**src/rtl/pc_gen.sv**
```systemverilog
// Fetch program counter with sequential/branch/jump/return selection, a circular
// return-address stack, and a run/step/halt control FSM for the debug unit.
module pc_gen #(
    parameter int                     PC_WIDTH     = 32,
    parameter logic [PC_WIDTH-1:0]    RESET_VECTOR = '0,
    parameter int                     INSTR_BYTES  = 4,
    parameter int                     RAS_DEPTH    = 4
) (
    input  logic                i_clk,
    input  logic                i_reset_n,
    input  logic                i_enable,
    input  logic                i_pc_write,
    input  logic                i_step_mode,
    input  logic                i_step,
    input  logic                i_halt,
    input  logic                i_branch_taken,
    input  logic [PC_WIDTH-1:0] i_branch_target,
    input  logic                i_jump,
    input  logic [PC_WIDTH-1:0] i_jump_target,
    input  logic                i_call,
    input  logic                i_ret,
    input  logic [PC_WIDTH-1:0] i_link_addr,
    output logic [PC_WIDTH-1:0] o_pc,
    output logic [PC_WIDTH-1:0] o_pc_plus,
    output logic                o_halted,
    output logic                o_ras_empty,
    output logic                o_ras_full,
    output logic                o_ras_ovf,
    output logic                o_ras_unf
);
    localparam int PW = $clog2(RAS_DEPTH);

    typedef enum logic [1:0] {S_RUN, S_STEP, S_HALTED} state_t;

    state_t                             state;
    logic [RAS_DEPTH-1:0][PC_WIDTH-1:0] ras;
    logic [PW-1:0]                      ptr, ptr_m1;
    logic [PW:0]                        count;
    logic                               step_q;

    logic                               step_rise, allow, adv, ras_has, jmp_go;
    logic                               do_push, do_pop, do_swap, unf_evt;
    logic [PC_WIDTH-1:0]                next_pc, ras_top;

    assign step_rise = i_step & ~step_q;
    assign allow     = (state == S_RUN) || ((state == S_STEP) && step_rise);
    assign adv       = i_enable & i_pc_write & allow;
    assign ras_has   = (count != '0);
    assign ptr_m1    = ptr - PW'(1);
    assign ras_top   = ras[ptr_m1];

    // Branch outranks jump, so RAS activity needs a non-halting, non-branch jump.
    assign jmp_go  = adv & ~i_halt & ~i_branch_taken & i_jump;
    assign do_push = jmp_go & i_call & ~i_ret;
    assign do_pop  = jmp_go & i_ret & ~i_call & ras_has;
    assign do_swap = jmp_go & i_ret & i_call & ras_has;
    assign unf_evt = jmp_go & i_ret & ~ras_has;

    always_comb begin
        next_pc = o_pc + PC_WIDTH'(INSTR_BYTES);
        if (i_branch_taken)
            next_pc = i_branch_target;
        else if (i_jump && i_ret)
            next_pc = ras_has ? ras_top : i_jump_target;
        else if (i_jump)
            next_pc = i_jump_target;
    end

    always_ff @(posedge i_clk or negedge i_reset_n) begin
        if (!i_reset_n) begin
            state     <= S_RUN;
            o_pc      <= RESET_VECTOR;
            ras       <= '0;
            ptr       <= '0;
            count     <= '0;
            step_q    <= 1'b0;
            o_ras_ovf <= 1'b0;
            o_ras_unf <= 1'b0;
        end else begin
            step_q <= i_step;

            if (adv && i_halt)
                state <= S_HALTED;
            else if (state != S_HALTED)
                state <= i_step_mode ? S_STEP : S_RUN;

            if (adv && !i_halt)
                o_pc <= next_pc;

            // A push into a full stack overwrites the oldest entry: the pointer
            // still advances, only the count saturates.
            if (do_push) begin
                ras[ptr] <= i_link_addr;
                ptr      <= ptr + PW'(1);
                if (count == (PW+1)'(RAS_DEPTH))
                    o_ras_ovf <= 1'b1;
                else
                    count <= count + (PW+1)'(1);
            end
            if (do_pop) begin
                ptr   <= ptr_m1;
                count <= count - (PW+1)'(1);
            end
            if (do_swap)
                ras[ptr_m1] <= i_link_addr;
            if (unf_evt)
                o_ras_unf <= 1'b1;
        end
    end

    assign o_pc_plus   = o_pc + PC_WIDTH'(INSTR_BYTES);
    assign o_halted    = (state == S_HALTED);
    assign o_ras_empty = (count == '0);
    assign o_ras_full  = (count == (PW+1)'(RAS_DEPTH));

endmodule

```
**config.mk**
```make
export PLATFORM = asap7
export DESIGN_NAME = pc_gen
export DESIGN_NICKNAME = d
export VERILOG_FILES = /design/src/rtl/pc_gen.sv
export SDC_FILE = /design/constraint.sdc
export NUM_CORES = 1
export LEC_CHECK = 0
export BUFFER_PORTS_ARGS = -buffer_cell BUFx2_ASAP7_75t_R
export CORE_MARGIN = 1
export CORE_UTILIZATION = 47
export CORNER = BC
export DETAILED_ROUTE_END_ITERATION = 8
export PLACE_DENSITY = 0.79
export SETUP_SLACK_MARGIN = 2.0
export SYNTH_ARGS = -nofsm -noshare
export SYNTH_HDL_FRONTEND = slang
export SYNTH_SLANG_ARGS = --single-unit
```
**constraint.sdc**
```tcl
# times in ps, capacitances in fF
create_clock -name i_clk -period 265 [get_ports i_clk]
set_input_delay 53 -clock i_clk [delete_from_list [all_inputs] [get_ports i_clk]]
set_output_delay 53 -clock i_clk [all_outputs]
set_load 1 [all_outputs]
```
**asap7_excerpts/config.mk**
```make
# From asap7/config.mk (excerpt)
# A value set with ?= is a default, which the design's own settings replace.
export DONT_USE_CELLS          = *x1p*_ASAP7* *xp*_ASAP7*
export DONT_USE_CELLS          += SDF* ICG*
export PLACE_DENSITY ?= 0.60
export MIN_ROUTING_LAYER       ?= M2
export MIN_CLK_ROUTING_LAYER   ?= M4
export MAX_ROUTING_LAYER       ?= M7
```
**asap7_excerpts/tech.lef**
```lef
# From asap7/lef/asap7_tech_1x_201209.lef (excerpt)
LAYER M1
  TYPE ROUTING ;
  DIRECTION VERTICAL ;
  PITCH 0.036 ;
  WIDTH 0.018 ;
END M1
LAYER M2
  TYPE ROUTING ;
  DIRECTION HORIZONTAL ;
  WIDTH 0.018 ;
  PITCH 0.045 0.036 ;
END M2
LAYER M3
  TYPE ROUTING ;
  DIRECTION VERTICAL ;
  PITCH 0.036 ;
  WIDTH 0.018 ;
END M3
LAYER M4
  TYPE ROUTING ;
  DIRECTION HORIZONTAL ;
  PITCH 0.048 ;
  WIDTH 0.024 ;
END M4
LAYER M5
  TYPE ROUTING ;
  DIRECTION VERTICAL ;
  PITCH 0.048 ;
  WIDTH 0.024 ;
END M5
LAYER M6
  TYPE ROUTING ;
  DIRECTION HORIZONTAL ;
  PITCH 0.064 ;
  WIDTH 0.032 ;
END M6
LAYER M7
  TYPE ROUTING ;
  DIRECTION VERTICAL ;
  PITCH 0.064 ;
  WIDTH 0.032 ;
  TYPE ROUTING ;
  DIRECTION VERTICAL ;
END M7
# From asap7/lef/asap7sc7p5t_28_R_1x_220121a.lef (excerpt)
SITE asap7sc7p5t
  CLASS CORE ;
  SIZE 0.054 BY 0.270 ;
END asap7sc7p5t
```
**asap7_excerpts/setRC.tcl**
```tcl
# From asap7/setRC.tcl (excerpt)
# Resistance in kohm and capacitance in fF, per um of wire. Final timing uses extracted values instead.
set_layer_rc -layer M2 -resistance 4.62311E-02 -capacitance 1.84542E-01
set_layer_rc -layer M3 -resistance 3.63251E-02 -capacitance 1.53955E-01
set_layer_rc -layer M4 -resistance 2.03083E-02 -capacitance 1.89434E-01
set_layer_rc -layer M5 -resistance 1.93005E-02 -capacitance 1.71593E-01
set_layer_rc -layer M6 -resistance 1.18619E-02 -capacitance 1.76146E-01
set_layer_rc -layer M7 -resistance 1.25311E-02 -capacitance 1.47030E-01
set_wire_rc -signal -resistance 3.23151E-02 -capacitance 1.73323E-01
set_wire_rc -clock -resistance 5.13971E-02 -capacitance 1.44549E-01
```
**asap7_excerpts/cells.lib**
```liberty
/* An excerpt, not the whole library; the values are those that the flow read. It holds, for a
   selection of cell families, the type with the most instances after synthesis of the first run.
   Some cells of the worst setup path after synthesis of the first run are included. Some of that
   path's arcs have their delay table, in full. Units and nominal conditions, the same in each file,
   are given once. Other cells, attributes and tables are omitted. */
/* asap7/lib/NLDM/asap7sc7p5t_AO_RVT_FF_nldm_211120.lib.gz */
library (asap7sc7p5t_AO_RVT_FF_nldm_211120) {
  delay_model : table_lookup;
  capacitive_load_unit (1,ff);
  leakage_power_unit : "1pW";
  time_unit : "1ps";
  voltage_unit : "1V";
  nom_temperature : 0;
  nom_voltage : 0.77;
  operating_conditions (PVT_0P77V_0C) {
    process : 1;
    temperature : 0;
    voltage : 0.77;
  }
  cell (AO21x1_ASAP7_75t_R) {
    area : 0.08748;
    leakage_power () {
      value : 82.0151;
    }
    pin (Y) {
      direction : output;
      function : "(A1 * A2) + (B)";
      max_capacitance : 46.08;
    }
    pin (A1) {
      direction : input;
      capacitance : 0.620008;
    }
    pin (A2) {
      direction : input;
      capacitance : 0.634173;
    }
    pin (B) {
      direction : input;
      capacitance : 0.634463;
    }
  }
}
/* asap7/lib/NLDM/asap7sc7p5t_INVBUF_RVT_FF_nldm_220122.lib.gz */
library (asap7sc7p5t_INVBUF_RVT_FF_nldm_211120) {
  cell (INVx1_ASAP7_75t_R) {
    area : 0.04374;
    leakage_power () {
      value : 32.6162;
    }
    pin (Y) {
      direction : output;
      function : "!A";
      max_capacitance : 46.08;
    }
    pin (A) {
      direction : input;
      capacitance : 0.683716;
    }
  }
}
/* asap7/lib/NLDM/asap7sc7p5t_SIMPLE_RVT_FF_nldm_211120.lib.gz */
library (asap7sc7p5t_SIMPLE_RVT_FF_nldm_250407) {
  lu_table_template (delay_template_7x7) {
    variable_1 : input_net_transition;
    variable_2 : total_output_net_capacitance;
  }
  cell (AND3x1_ASAP7_75t_R) {
    area : 0.08748;
    cell_leakage_power : 64.4823;
    leakage_power () {
      value : 64.4823;
    }
    pin (Y) {
      direction : output;
      function : "(A * B * C)";
      max_capacitance : 46.08;
    }
    pin (A) {
      direction : input;
      capacitance : 0.653322;
    }
    pin (B) {
      direction : input;
      capacitance : 0.612447;
    }
    pin (C) {
      direction : input;
      capacitance : 0.645417;
    }
  }
  cell (OR5x1_ASAP7_75t_R) {
    area : 0.11664;
    pin (Y) {
      direction : output;
      function : "(A) + (B) + (C) + (D) + (E)";
      max_capacitance : 46.08;
      timing () {
        related_pin : "A";
        timing_sense : positive_unate;
        timing_type : combinational;
        cell_fall (delay_template_7x7) {
          index_1 ("5, 10, 20, 40, 80, 160, 320");
          index_2 ("0.72, 1.44, 2.88, 5.76, 11.52, 23.04, 46.08");
          values ( \
            "24.8194, 27.9999, 33.1568, 41.6579, 56.3827, 83.6684, 137.092", \
            "25.8202, 29.002, 34.1527, 42.6577, 57.3906, 84.6676, 138.089", \
            "28.3299, 31.511, 36.6507, 45.1517, 59.8698, 87.1713, 140.596", \
            "33.325, 36.5633, 41.723, 50.2192, 64.9971, 92.2677, 145.692", \
            "40.8286, 43.9722, 49.1674, 57.8134, 72.8704, 100.342, 153.745", \
            "52.126, 55.4229, 60.6812, 69.2225, 84.1494, 111.89, 165.642", \
            "69.5679, 73.1669, 78.7508, 87.554, 102.501, 129.991, 183.79" \
          );
        }
      }
    }
    pin (A) {
      direction : input;
      capacitance : 0.56734;
    }
    pin (B) {
      direction : input;
      capacitance : 0.522478;
    }
    pin (C) {
      direction : input;
      capacitance : 0.520474;
    }
    pin (D) {
      direction : input;
      capacitance : 0.52088;
    }
    pin (E) {
      direction : input;
      capacitance : 0.561649;
    }
  }
}
/* asap7/lib/NLDM/asap7sc7p5t_SEQ_RVT_FF_nldm_220123.lib */
library (asap7sc7p5t_SEQ_RVT_FF_nldm_220123) {
  lu_table_template (delay_template_7x7) {
    variable_1 : input_net_transition;
    variable_2 : total_output_net_capacitance;
  }
  cell (DFFASRHQNx1_ASAP7_75t_R) {
    area : 0.37908;
    leakage_power () {
      value : 190.671;
    }
    pin (QN) {
      direction : output;
      function : "IQN";
      max_capacitance : 46.08;
      timing () {
        related_pin : "CLK";
        timing_sense : non_unate;
        timing_type : rising_edge;
        cell_fall (delay_template_7x7) {
          index_1 ("5, 10, 20, 40, 80, 160, 320");
          index_2 ("0.72, 1.44, 2.88, 5.76, 11.52, 23.04, 46.08");
          values ( \
            "36.5224, 40.4407, 46.7566, 56.3899, 71.9257, 99.6584, 153.253", \
            "38.0546, 41.9779, 48.2945, 57.9249, 73.4601, 101.169, 154.744", \
            "40.8568, 44.7739, 51.0991, 60.73, 76.2625, 103.966, 157.508", \
            "45.0069, 48.9207, 55.2367, 64.8754, 80.4174, 108.155, 161.747", \
            "50.5199, 54.4289, 60.7485, 70.3828, 85.9414, 113.695, 167.257", \
            "57.7569, 61.6462, 67.9493, 77.5765, 93.1119, 120.851, 174.49", \
            "66.8251, 70.6945, 76.9778, 86.5942, 102.135, 129.85, 183.41" \
          );
        }
      }
    }
    pin (CLK) {
      direction : input;
      capacitance : 0.503152;
    }
    pin (D) {
      direction : input;
      capacitance : 0.623429;
    }
    pin (RESETN) {
      direction : input;
      capacitance : 0.802909;
    }
    pin (SETN) {
      direction : input;
      capacitance : 1.16446;
    }
    ff (IQN,IQNN) {
      clear : "!SETN";
      clocked_on : "CLK";
      next_state : "!D";
      preset : "!RESETN";
    }
  }
}
```
======== Word-level counts from Yosys, hierarchy flattened ========
Cells that the tools add are included.
word-level totals
  bits in registers ....................... 170
  input port bits ......................... 107
cells by class
  add/subtract/negate cells ............... 5
  $lt $le $gt $ge ......................... 4
  equal/unequal tests ..................... 5
  multiplexer cells ....................... 22
  bitwise operators ....................... 20
  reductions and logical operators ........ 15
operators by type and width
  operator                                                                             number
  128-bit bitwise mux                                                                  2
  128-bit 2-to-1 mux                                                                   2
  32-bit 2-to-1 mux                                                                    7
  32-bit demux with 2-bit select                                                       2
  32-bit binary-select mux with 2-bit select                                           1
  32-bit by 3-bit adder with 32-bit output, second input constant                      1
  1-bit AND                                                                            14
  3-bit 2-to-1 mux                                                                     3
  2-bit 2-to-1 mux                                                                     4
  1-bit logical AND                                                                    6
  2-bit by 3-bit less-than comparator with 1-bit output, second input constant         2
  1-bit NOT                                                                            6
  2-bit by 1-bit greater-or-equal comparator with 1-bit output, second input constant  2
  2-bit AND reduction                                                                  2
  2-bit nonzero test                                                                   2
  3-bit by 1-bit adder with 3-bit output, second input constant                        1
  3-bit == test, second input constant                                                 1
  3-bit logical NOT                                                                    1
  3-bit nonzero test                                                                   1
  3-bit by 1-bit subtractor with 3-bit output, second input constant                   1
  2-bit by 1-bit adder with 2-bit output, second input constant                        1
  2-bit by 1-bit == test with 1-bit output, second input constant                      1
  2-bit == test, second input constant                                                 1
  2-bit logical NOT                                                                    1
  other kinds (6)                                                                      6

======== Logic depth before layout (Yosys ltp) ========
Gate-level depths: netlist of the first run.
  word-level depth ........................ 13
  depth in mapped cells ................... 9

======== Worst setup path after synthesis of the first run ========
OpenSTA, ideal clock, no wires.
  path kind ............................... register -> output
  start point ............................. register o_pc[2]
  end point ............................... output o_pc_plus[30]
  arrival time ............................ 212.3 ps
  required time ........................... 212.0 ps
  path slack .............................. -0.3 ps
  cell stages (with the launch flop) ...... 9
  cell sequence ........................... DFFASRHQNx1 OR5x1 BUFx6f OR3x1 BUFx6f OR3x1 BUFx3 OR2x2 XNOR2x1
between the ends
  cells in the longest elaborated chain, start to end .. 1
RTL lines
  what                                      RTL line  RTL
  start: declaration                        23        output logic [PC_WIDTH-1:0] o_pc,
  start signal: assignment                  88        o_pc <= next_pc;
  32-bit by 3-bit adder with 32-bit output  111       assign o_pc_plus = o_pc + PC_WIDTH'(INSTR_BYTES);
  end: declaration                          24        output logic [PC_WIDTH-1:0] o_pc_plus,
Every way passes these cells.

======== Worst setup path after layout of the first run ========
  start point ............................. register o_pc[4]
  end point ............................... output o_pc_plus[30]
Same word-level chain as after synthesis.

======== Use of the excerpt's cells after synthesis of the first run ========
cells by type
  library cell      number  area (um^2)
  DFFASRHQNx1       170     64.444
  AO21x1            147     12.860
  INVx1             115     5.030
  AND3x1            80      6.998
  OR5x1             5       0.583
  other types (33)  560     57.110
  total             1077    147.025

======== Cell delays on the worst setup path before layout of the first run ========
OpenSTA, ideal clock, no wires.
start of the path
  path kind ............................... register -> output
  launch clock arrival .................... 0.0 ps
arcs
  library cell  timing arc  edge in and out  input transition (ps)  fanout  load (fF)  arc delay (ps)  arrival at the output (ps)
  DFFASRHQNx1   CLK -> QN   rise -> fall     0.0                    6       4.43       50.4            50.4
  OR5x1         A -> Y      fall -> fall     34.2                   1       1.33       34.6            85.0
  BUFx6f        A -> Y      fall -> fall     14.9                   9       6.37       16.8            101.8
  OR3x1         A -> Y      fall -> fall     9.0                    1       1.33       21.1            123.0
  BUFx6f        A -> Y      fall -> fall     11.6                   9       7.60       16.4            139.3
  OR3x1         A -> Y      fall -> fall     9.9                    1       0.69       19.1            158.4
  BUFx3         A -> Y      fall -> fall     8.4                    9       7.68       19.2            177.6
  OR2x2         B -> Y      fall -> fall     15.8                   1       1.70       19.9            197.6
  XNOR2x1       B -> Y      fall -> fall     8.7                    1       1.00       14.7            212.3
end of the path
  arrival time ............................ 212.3 ps
  required time ........................... 212.0 ps
  path slack .............................. -0.3 ps

==> results, run 1 <==
- In the final layout, the share of cells above drive strength 1 is 0.339.
- Static timing analysis puts the maximum clock frequency at 3190 MHz.
- The run finished, with violations left.
- The switching power is 1.16 mW.
- In this run the standard cell core region covers 310 um^2.
- In this run the static leakage power is 102 nW.
- The checks that failed: setup timing.
- The largest area contributor in the netlist is DFFASRHQNx1.
- The max-slew violation count is 0.
- A synthesized cell averages 0.137 um^2.
- The via count is 11.8k.
- The clock share of power is 0.255.
- The number of global-route vias before repair is 10.5k.
- The largest voltage drop on the vdd net is 0.00682 V.
- The maximum number of pins on one net before global-route repair is 69.
- The area added between synthesis and finish is 22.7%.
- The number of routed nets with antenna violations is 0.
- Setup violations remaining at the end of the flow were counted as 25.
- The end point of the most critical hold path is ras[60].
- The clock latency on the worst-skew pair is 64 ps.
- On the final layout, the worst clock skew is 4.01 ps.
- The share of synthesized area occupied by flip-flops and latches is 0.438.
- The largest fanout on the critical path is 5.
- The aggregate global routing overflow is 0.
- The power per cell area is 19,300 nW/um^2.
- Max-cap violations in this run came to 0.
- In this run, synthesis produced a sequential element count of 170.
- The internal power summed over all cells is 2.31 mW.
- For this run, design rule violations remaining after detail routing come to 0.
- In this run the tool buffered the top-level ports with 175 buffer cells.
- The fraction of synthesized cell area taken by the top area cell type is 0.438.
- No sink is reached through more buffers than the 2 on the longest clock path.
- In the post-route analysis, the smallest setup slack over all paths is -48.1 ps.
- Of the total power, combinational logic draws 0.428.
- Clock tree synthesis found a total of 170 sinks.
- The nature of the critical path endpoint is an output port.
- Wires add up to 3560 um.
- The worst hold path passes through 2 cells.
- The post-route non-filler standard cell count is 1,588.
- Data on the critical path is required at its endpoint by 212 ps.
- The number of detailed-routing iterations run before antenna repair is 4.
- The congestion estimate from routability-driven global placement came to 0.589.
- The startpoint identified for the worst register-to-register timing path is ptr[0].
- Setup total negative slack on the finished layout was measured at -867 ps.
- The area of the die is 388 um^2.
- The floorplan has 65 rows.
- Synthesis instantiated 38 different standard cells from the library.
- The worst min-delay path class is in2reg.
- The count of warnings emitted by yosys is 1.
- The cell area that synthesis handed to floorplanning was 147 um^2.
- The total placed cells including tap cells is 1,523.
- In this run the count of I/O pins placed on the die edge is 176.
- Across every metal layer, demand over resource in global routing totals 0.111.
- Setup repair after global routing could not meet its margin everywhere.
- The final-stage net count is 1,553.
- The final routed wire length divided by cell count is 2.24 um.
- TritonCTS built the clock tree.
- The fraction of the core area covered by cells at the end of the flow is 0.582.
- Headroom to the max-slew limit came out at 0.656.
- The number of antenna diodes in the final layout is 0.
- Leaving out fill and tap cells, the most frequent cells in the layout are 170 x DFFASRHQNx1, 170 x TIEHIx1, 155 x BUFx2.
- At the pin with the least slew margin, the transition time is 110 ps.
- From bottom edge to top edge, the die measures 19.7 um.
- The first global-routing pass estimated 5530 um of wire.
- After synthesis, the cell types taking the most area are DFFASRHQNx1 44%, AO21x1 8.7%, OA211x2 6.3%.
- The dominant synthesized flop cell is DFFASRHQNx1.
- The sum of net half-perimeters after detailed placement is 2550 um.
- Data on the critical path arrives at its endpoint at 260 ps.
- The final clock period utilization by the worst path is 1.18.
- Clock-pin slew was measured on the worst setup and hold paths at 14 ps.
- The synthesized instance count is 1,077.
- The minimum hold slack is 5.13 ps.
- The routed design could run at a clock period as short as 313 ps.
- Buffers inserted during clock tree synthesis total 17.
- The startpoint of the most critical hold path is i_link_addr[28].
- The cell at the root of the clock tree is BUFx4.
- The share of total power dissipated in sequential elements is 0.317.
- The number of cells on the worst reg-to-reg path is 6.
- The initial utilization of the core area, before any placement, comes to 0.474.
- The via count normalized by instance count is 7.44.
- The critical path startpoint category is a flip-flop.
- In this run the number of H-tree levels came out at 4.
- The total non-filler cell area in the finished layout is 180 um^2.
- The reg2reg setup slack is 20 ps.
- The total power consumption of the routed design is 3.47 mW.
- The number of DRC violations after detailed-routing iteration 0 is 373.
- The total cell area at the placement stage is 171 um^2.
- The critical path start-end classification is reg2out.
- The pre-CTS worst setup slack is 8.83 ps.
- The number of endpoints with negative hold slack in the final report is 0.
- The end of the worst register-to-register path is o_pc[18].
- For this run, asynchronously set or reset flops after synthesis account for 1.00.
- The switching part of the total is 0.333.
- Measured along the x axis, the die boundary spans 19.7 um.
kinds of logic (layout without fill, tap and decap cells):
group / count (synthesis) / after routing / share of synthesized area
simple gates: 363 / 363 / 0.224
other cells: 1 / 170 / 0.000298
buf+inv: 207 / 419 / 0.0831
flops: 170 / 170 / 0.438
xor+xnor: 24 / 24 / 0.0264
compound gates: 312 / 312 / 0.228
worst max path at each step:
stage | from | endpoint | slack, ps
6_report | o_pc[4] | o_pc_plus[30] | -48
4_1_cts | o_pc[6] | o_pc_plus[31] | -49
5_1_grt | o_pc[5] | o_pc_plus[30] | -56
3_3_place_gp | o_pc[5] | o_pc_plus[20] | 11
3_5_place_dp | o_pc[5] | o_pc_plus[20] | 9
2_1_floorplan | o_pc[2] | o_pc_plus[30] | -0.3
final cells by class:
| class | instances | area [um^2] |
|---|---|---|
| fillers | 1543 | 130 |
| inverters | 116 | 5.09 |
| flip-flops and latches | 170 | 64.4 |
| clock inverters | 4 | 0.306 |
| repair buffers | 272 | 23.4 |
| tie cells | 170 | 7.44 |
| clock buffers | 27 | 5.09 |
| multi-input cells | 699 | 70.8 |
| well taps | 130 | 3.79 |
power groups by stage:
stage / Combinational (mW) / Sequential (mW) / Clock (mW)
final: 1.48 / 1.10 / 0.887
after CTS: 1.47 / 1.10 / 0.892
after global routing: 1.55 / 1.11 / 0.922
after global placement: 1.39 / 1.12 / 0
after detailed placement: 1.40 / 1.12 / 0
after floorplan: 1.04 / 1.11 / 0
routing by layer:
layer  track usage  vias to the layer above  routed length [um]
M1               -                     4287                   -
M2           0.271                     6327                1230
M3           0.216                     1061                1680
M4          0.0313                      136                 534
M5          0.0269                        0                 116
M6               0                        0                   0
M7               0                        -                   0
sequential cells by signal, summed over array words and instances, names as in the netlist:
signal     cells
count          3
o_pc          32
o_ras_ovf      1
o_ras_unf      1
ptr            2
ras          128
state          2
step_q         1
cells in the mapped netlist, types with 2 or more instances:
library cell / instances
AND2x2: 20
AND3x1: 80
AND4x1: 7
AO21x1: 147
AO221x1: 9
AO22x1: 2
AO31x2: 3
AO32x1: 20
AOI211x1: 2
BUFx2: 69
BUFx3: 19
BUFx6f: 3
DFFASRHQNx1: 170
INVx1: 115
NAND2x1: 74
NAND3x1: 4
NOR2x1: 74
NOR3x1: 3
OA211x2: 79
OA21x2: 24
OA221x2: 4
OA22x2: 12
OAI21x1: 7
OR2x2: 13
OR2x4: 2
OR3x1: 67
OR4x1: 12
OR5x1: 5
XNOR2x1: 2
XNOR2x2: 21
what timing repair did:
action | in CTS | in global routing
hold endpoints to repair | 7 | 0
resized for setup | 36 | 4
setup endpoints to repair | 26 | 26
pin swaps | 32 | 15
setup buffers | 25 | 7
hold buffers | 4 | 0
worst max-delay path, cell delays in order (launching register included):
cell,delay (ps)
DFFASRHQNx1,44
OR5x1,40
OR3x1,28
OR3x2,33
OR2x2,21
XNOR2x1,14
BUFx3,14
Power figures use the tool's default switching activity.
==> inputs of run 2 (changes only) <==
BUFFER_PORTS_ARGS = not set   (was -buffer_cell BUFx2_ASAP7_75t_R)
DONT_BUFFER_PORTS = 1   (was not set)
PLACE_DENSITY = 0.74   (was 0.79)
==> run 2 against run 1 <==
Net effect:
- the flow still finishes with violations (setup timing)
- largest power group unchanged
- sequential cell count unchanged
- combinational power decreased by 14%
- sequential power barely moved
- first-iteration DRC count shrank 3.2%
- critical path depth is 1 lower
==> results, run 2 (synthesis gave the netlist of run 1 again) <==
- The run finished, with violations left.
- The final reports fail on setup timing.
- From synthesis to final layout, the design area changed by 14.5%.
- In this run the worst hold path is classified as in2async.
- The minimum setup slack in the final design was -38.6 ps (+9.47 ps).
- In the final layout, the registers with the most flip-flops are ras: 128 flops, o_pc: 32 flops, count: 3 flops.
- The final clock period utilization by the worst path is 1.15 (-0.0357).
- The number of top-level design ports is 176 (unchanged).
- The switching power is 1.14 mW (-1.9%).
- The share of total power in combinational logic came to 0.385 (-0.043).
- The post-route non-filler standard cell count is 1,433 (-9.8%).
- The final routed wire length divided by cell count is 2.46 um (+9.6%).
- The via count is 11.2k (-5.1%).
- The horizontal die dimension is 19.7 um (unchanged).
- The share of layout cells above drive strength 1 is 0.260 (-0.0787).
- The total negative slack came to -628 ps (+240 ps).
- The clock tree from TritonCTS is built.
- The area of the die was 388 um^2 (unchanged).
- The worst setup path is launched from a flip-flop.
- The via count normalized by instance count is 7.82 (+5.1%).
- The remaining max-slew budget at the tightest pin is 0.299 (-0.356).
- The number of endpoints with negative hold slack in the final report is 0 (unchanged).
- The number of sinks handled by clock tree synthesis came to 170 (unchanged).
- The actual transition at the worst max-transition pin is 224 ps (+114 ps).
- The largest voltage drop on the vdd net is 0.00526 V (-23%).
- The number of cell rows was 65 (unchanged).
- The number of routed nets with antenna violations is 0 (unchanged).
- The largest fanout on the critical path is 5 (unchanged).
- The core area came to 310 um^2 (unchanged).
- The TritonCTS buffer count was 17 (unchanged).
- The M2 usage was 0.256 (-0.0154).
- The max-cap check violation count is 0 (unchanged).
- The required time of the critical path came to 212 ps (about the same).
- The power per cell area is 19,700 nW/um^2 (+2.2%).
- Setup repair after global routing could not meet its margin everywhere.
- The final number of setup-violating endpoints came to 25 (unchanged).
- The number of DRC violations after detailed-routing iteration 0 was 361 (-3.2%).
- ras holds more flip-flops than any other register.
- The internal power summed over all cells is 2.18 mW (-6.0%).
- The M3 routing resource usage after global routing was 0.200 (-0.0152).
- The M4 track demand over resource in global routing came to 0.0472 (+0.0159).
- The leakage power figure is 93.0 nW (-8.7%).
- The total placed cells including tap cells is 1,330 (-13%).
- The aggregate global routing overflow came to 0 (unchanged).
- The sum of net half-perimeters after detailed placement is 2380 um (-6.6%).
- The worst-case clock buffer depth is 2 (unchanged).
- The minimum hold slack is 3.19 ps (-1.94 ps).
- The clock latency on the worst-skew pair is 64 ps (about the same).
- The number of input and output port buffers inserted is 0 (-100%).
- The max-slew violation count is 0 (unchanged).
- The final-stage net count is 1,397 (-10%).
- The total of fill cells in the finished design is 1,570 (+1.7%).
- The DRC violation count after routing was 0 (unchanged).
- The antenna diode instance count is 0 (unchanged).
- The clock share of power is 0.284 (+0.029).
- The starting utilization of the core area came to 0.474 (unchanged).
- The worst clock skew on the final layout came to 4.14 ps (+0.124 ps).
- The number of global-route vias before repair is 9,581 (-8.7%).
- The final weighted congestion in routability-driven placement was 0.581 (-1.4%).
- The maximum number of pins on one net before global-route repair came to 171 (+150%).
- The vertical die dimension was 19.7 um (unchanged).
- In the layout the commonest cells are 170 x DFFASRHQNx1, 170 x TIEHIx1, 147 x AO21x1.
- The total global-route track usage was 0.108 (-0.00345).
- The clock-pin transition on the worst setup and hold timing paths is 12 ps (-2 ps).
- The switching part of the total is 0.343 (+0.00959).
- The highest clock rate is 3290 MHz (+3.1%).
- The number of detailed-routing iterations run before antenna repair is 4 (unchanged).
- The maximum level of the CTS H-tree is 4 (unchanged).
- The nature of the critical path endpoint is an output port.
- The clock period minus final worst setup slack is 304 ps (-9.47 ps).
- The sequential power share came to 0.331 (+0.014).
- The final wirelength came to 3520 um (-1.1%).
- The cell at the root of the clock tree is BUFx4.
- The global routing stage identified its most utilized layer as M2.
- The worst setup path is of the reg2out kind.
- The first-pass GRT wire length is 5310 um (-4.0%).
- The endpoint arrival time on the critical path was 251 ps (-9 ps).
- The flip-flop count of the largest register, all copies and words added is 128 (unchanged).
==> run 2: cell types whose count changed in the layout (fill, tap and decap cells not counted) <==
cell,before,now
INVx4,1,3
INVx5,0,2
BUFx2,155,41
BUFx6f,19,20
BUFx24,2,0
BUFx12,3,5
INVx3,3,1
BUFx3,98,53
BUFx16f,0,1
==> run 2: path summary, 6_finish.rpt <==
kind,startpoint,endpoint,slack (ps),cells past startpoint
setup reg to reg,count[2],o_pc[19],21,7
hold / removal,i_reset_n,o_pc[7],3,2
setup / recovery,o_pc[5],o_pc_plus[30],-39,5
hold reg to reg,ras[25],ras[25],48,2
max in group asynchronous,i_reset_n,ras[91],101,3
min in group i_clk,i_link_addr[26],ras[122],5,2
==> run 2: stage by stage <==
stage | total power, mW | setup slack (ps) | instance area, um^2 | util
4_1_cts | 3.30 | -40.3 | 167 | 0.540
2_1_floorplan | 2.16 | -0.300 | 154 | -
3_3_place_gp | 2.28 | 14.4 | 156 | 0.503
5_1_grt | 3.40 | -44.5 | 168 | 0.543
3_5_place_dp | 2.29 | 10.8 | 156 | 0.503
6_report | 3.31 | -38.6 | 168 | 0.543
==> run 2: per-layer routing <==
metal / up-vias / part of all wire / routed length (um)
M5: 2 / 0.035 / 122
M3: 1028 / 0.46 / 1610
M6: 0 / 0.00028 / 1
M2: 6086 / 0.34 / 1190
M1: 3976 / - / -
M7: - / 0 / 0
M4: 113 / 0.17 / 599
==> run 2: layout make-up <==
class	count	area [um^2]	area share
Tie cell	170	7.44	0.0442
Clock inverter	6	0.539	0.00320
Timing Repair Buffer	116	11.0	0.0655
Clock buffer	26	5.23	0.0311
Inverter	116	5.09	0.0302
Tap cell	130	3.79	0.0225
Multi-Input combinational cell	699	70.8	0.421
Sequential cell	170	64.4	0.383
==> run 2: power groups by stage <==
| stage | Clock (mW) | Sequential (mW) | Combinational [mW] |
|---|---|---|---|
| final | 0.940 | 1.10 | 1.28 |
| after global routing | 0.974 | 1.10 | 1.33 |
| after CTS | 0.945 | 1.10 | 1.26 |
| after detailed placement | 0 | 1.12 | 1.17 |
| after global placement | 0 | 1.12 | 1.16 |
| after floorplan | 0 | 1.11 | 1.04 |
==> run 2: repair_timing <==
item                                    4_1_cts  5_1_grt
gates cloned                                  0        0
endpoints found under the setup margin       24       25
pin swaps                                    19       19
hold endpoints to repair                    302        3
hold buffers                                 41        1
setup buffers                                21        9
==> run 2: worst max-delay path, cell delays in order (launching register included) <==
cell         delay, ps
DFFASRHQNx1         45
OR5x1               43
OR3x1               29
OR3x2               33
OR2x2               21
XNOR2x1             15
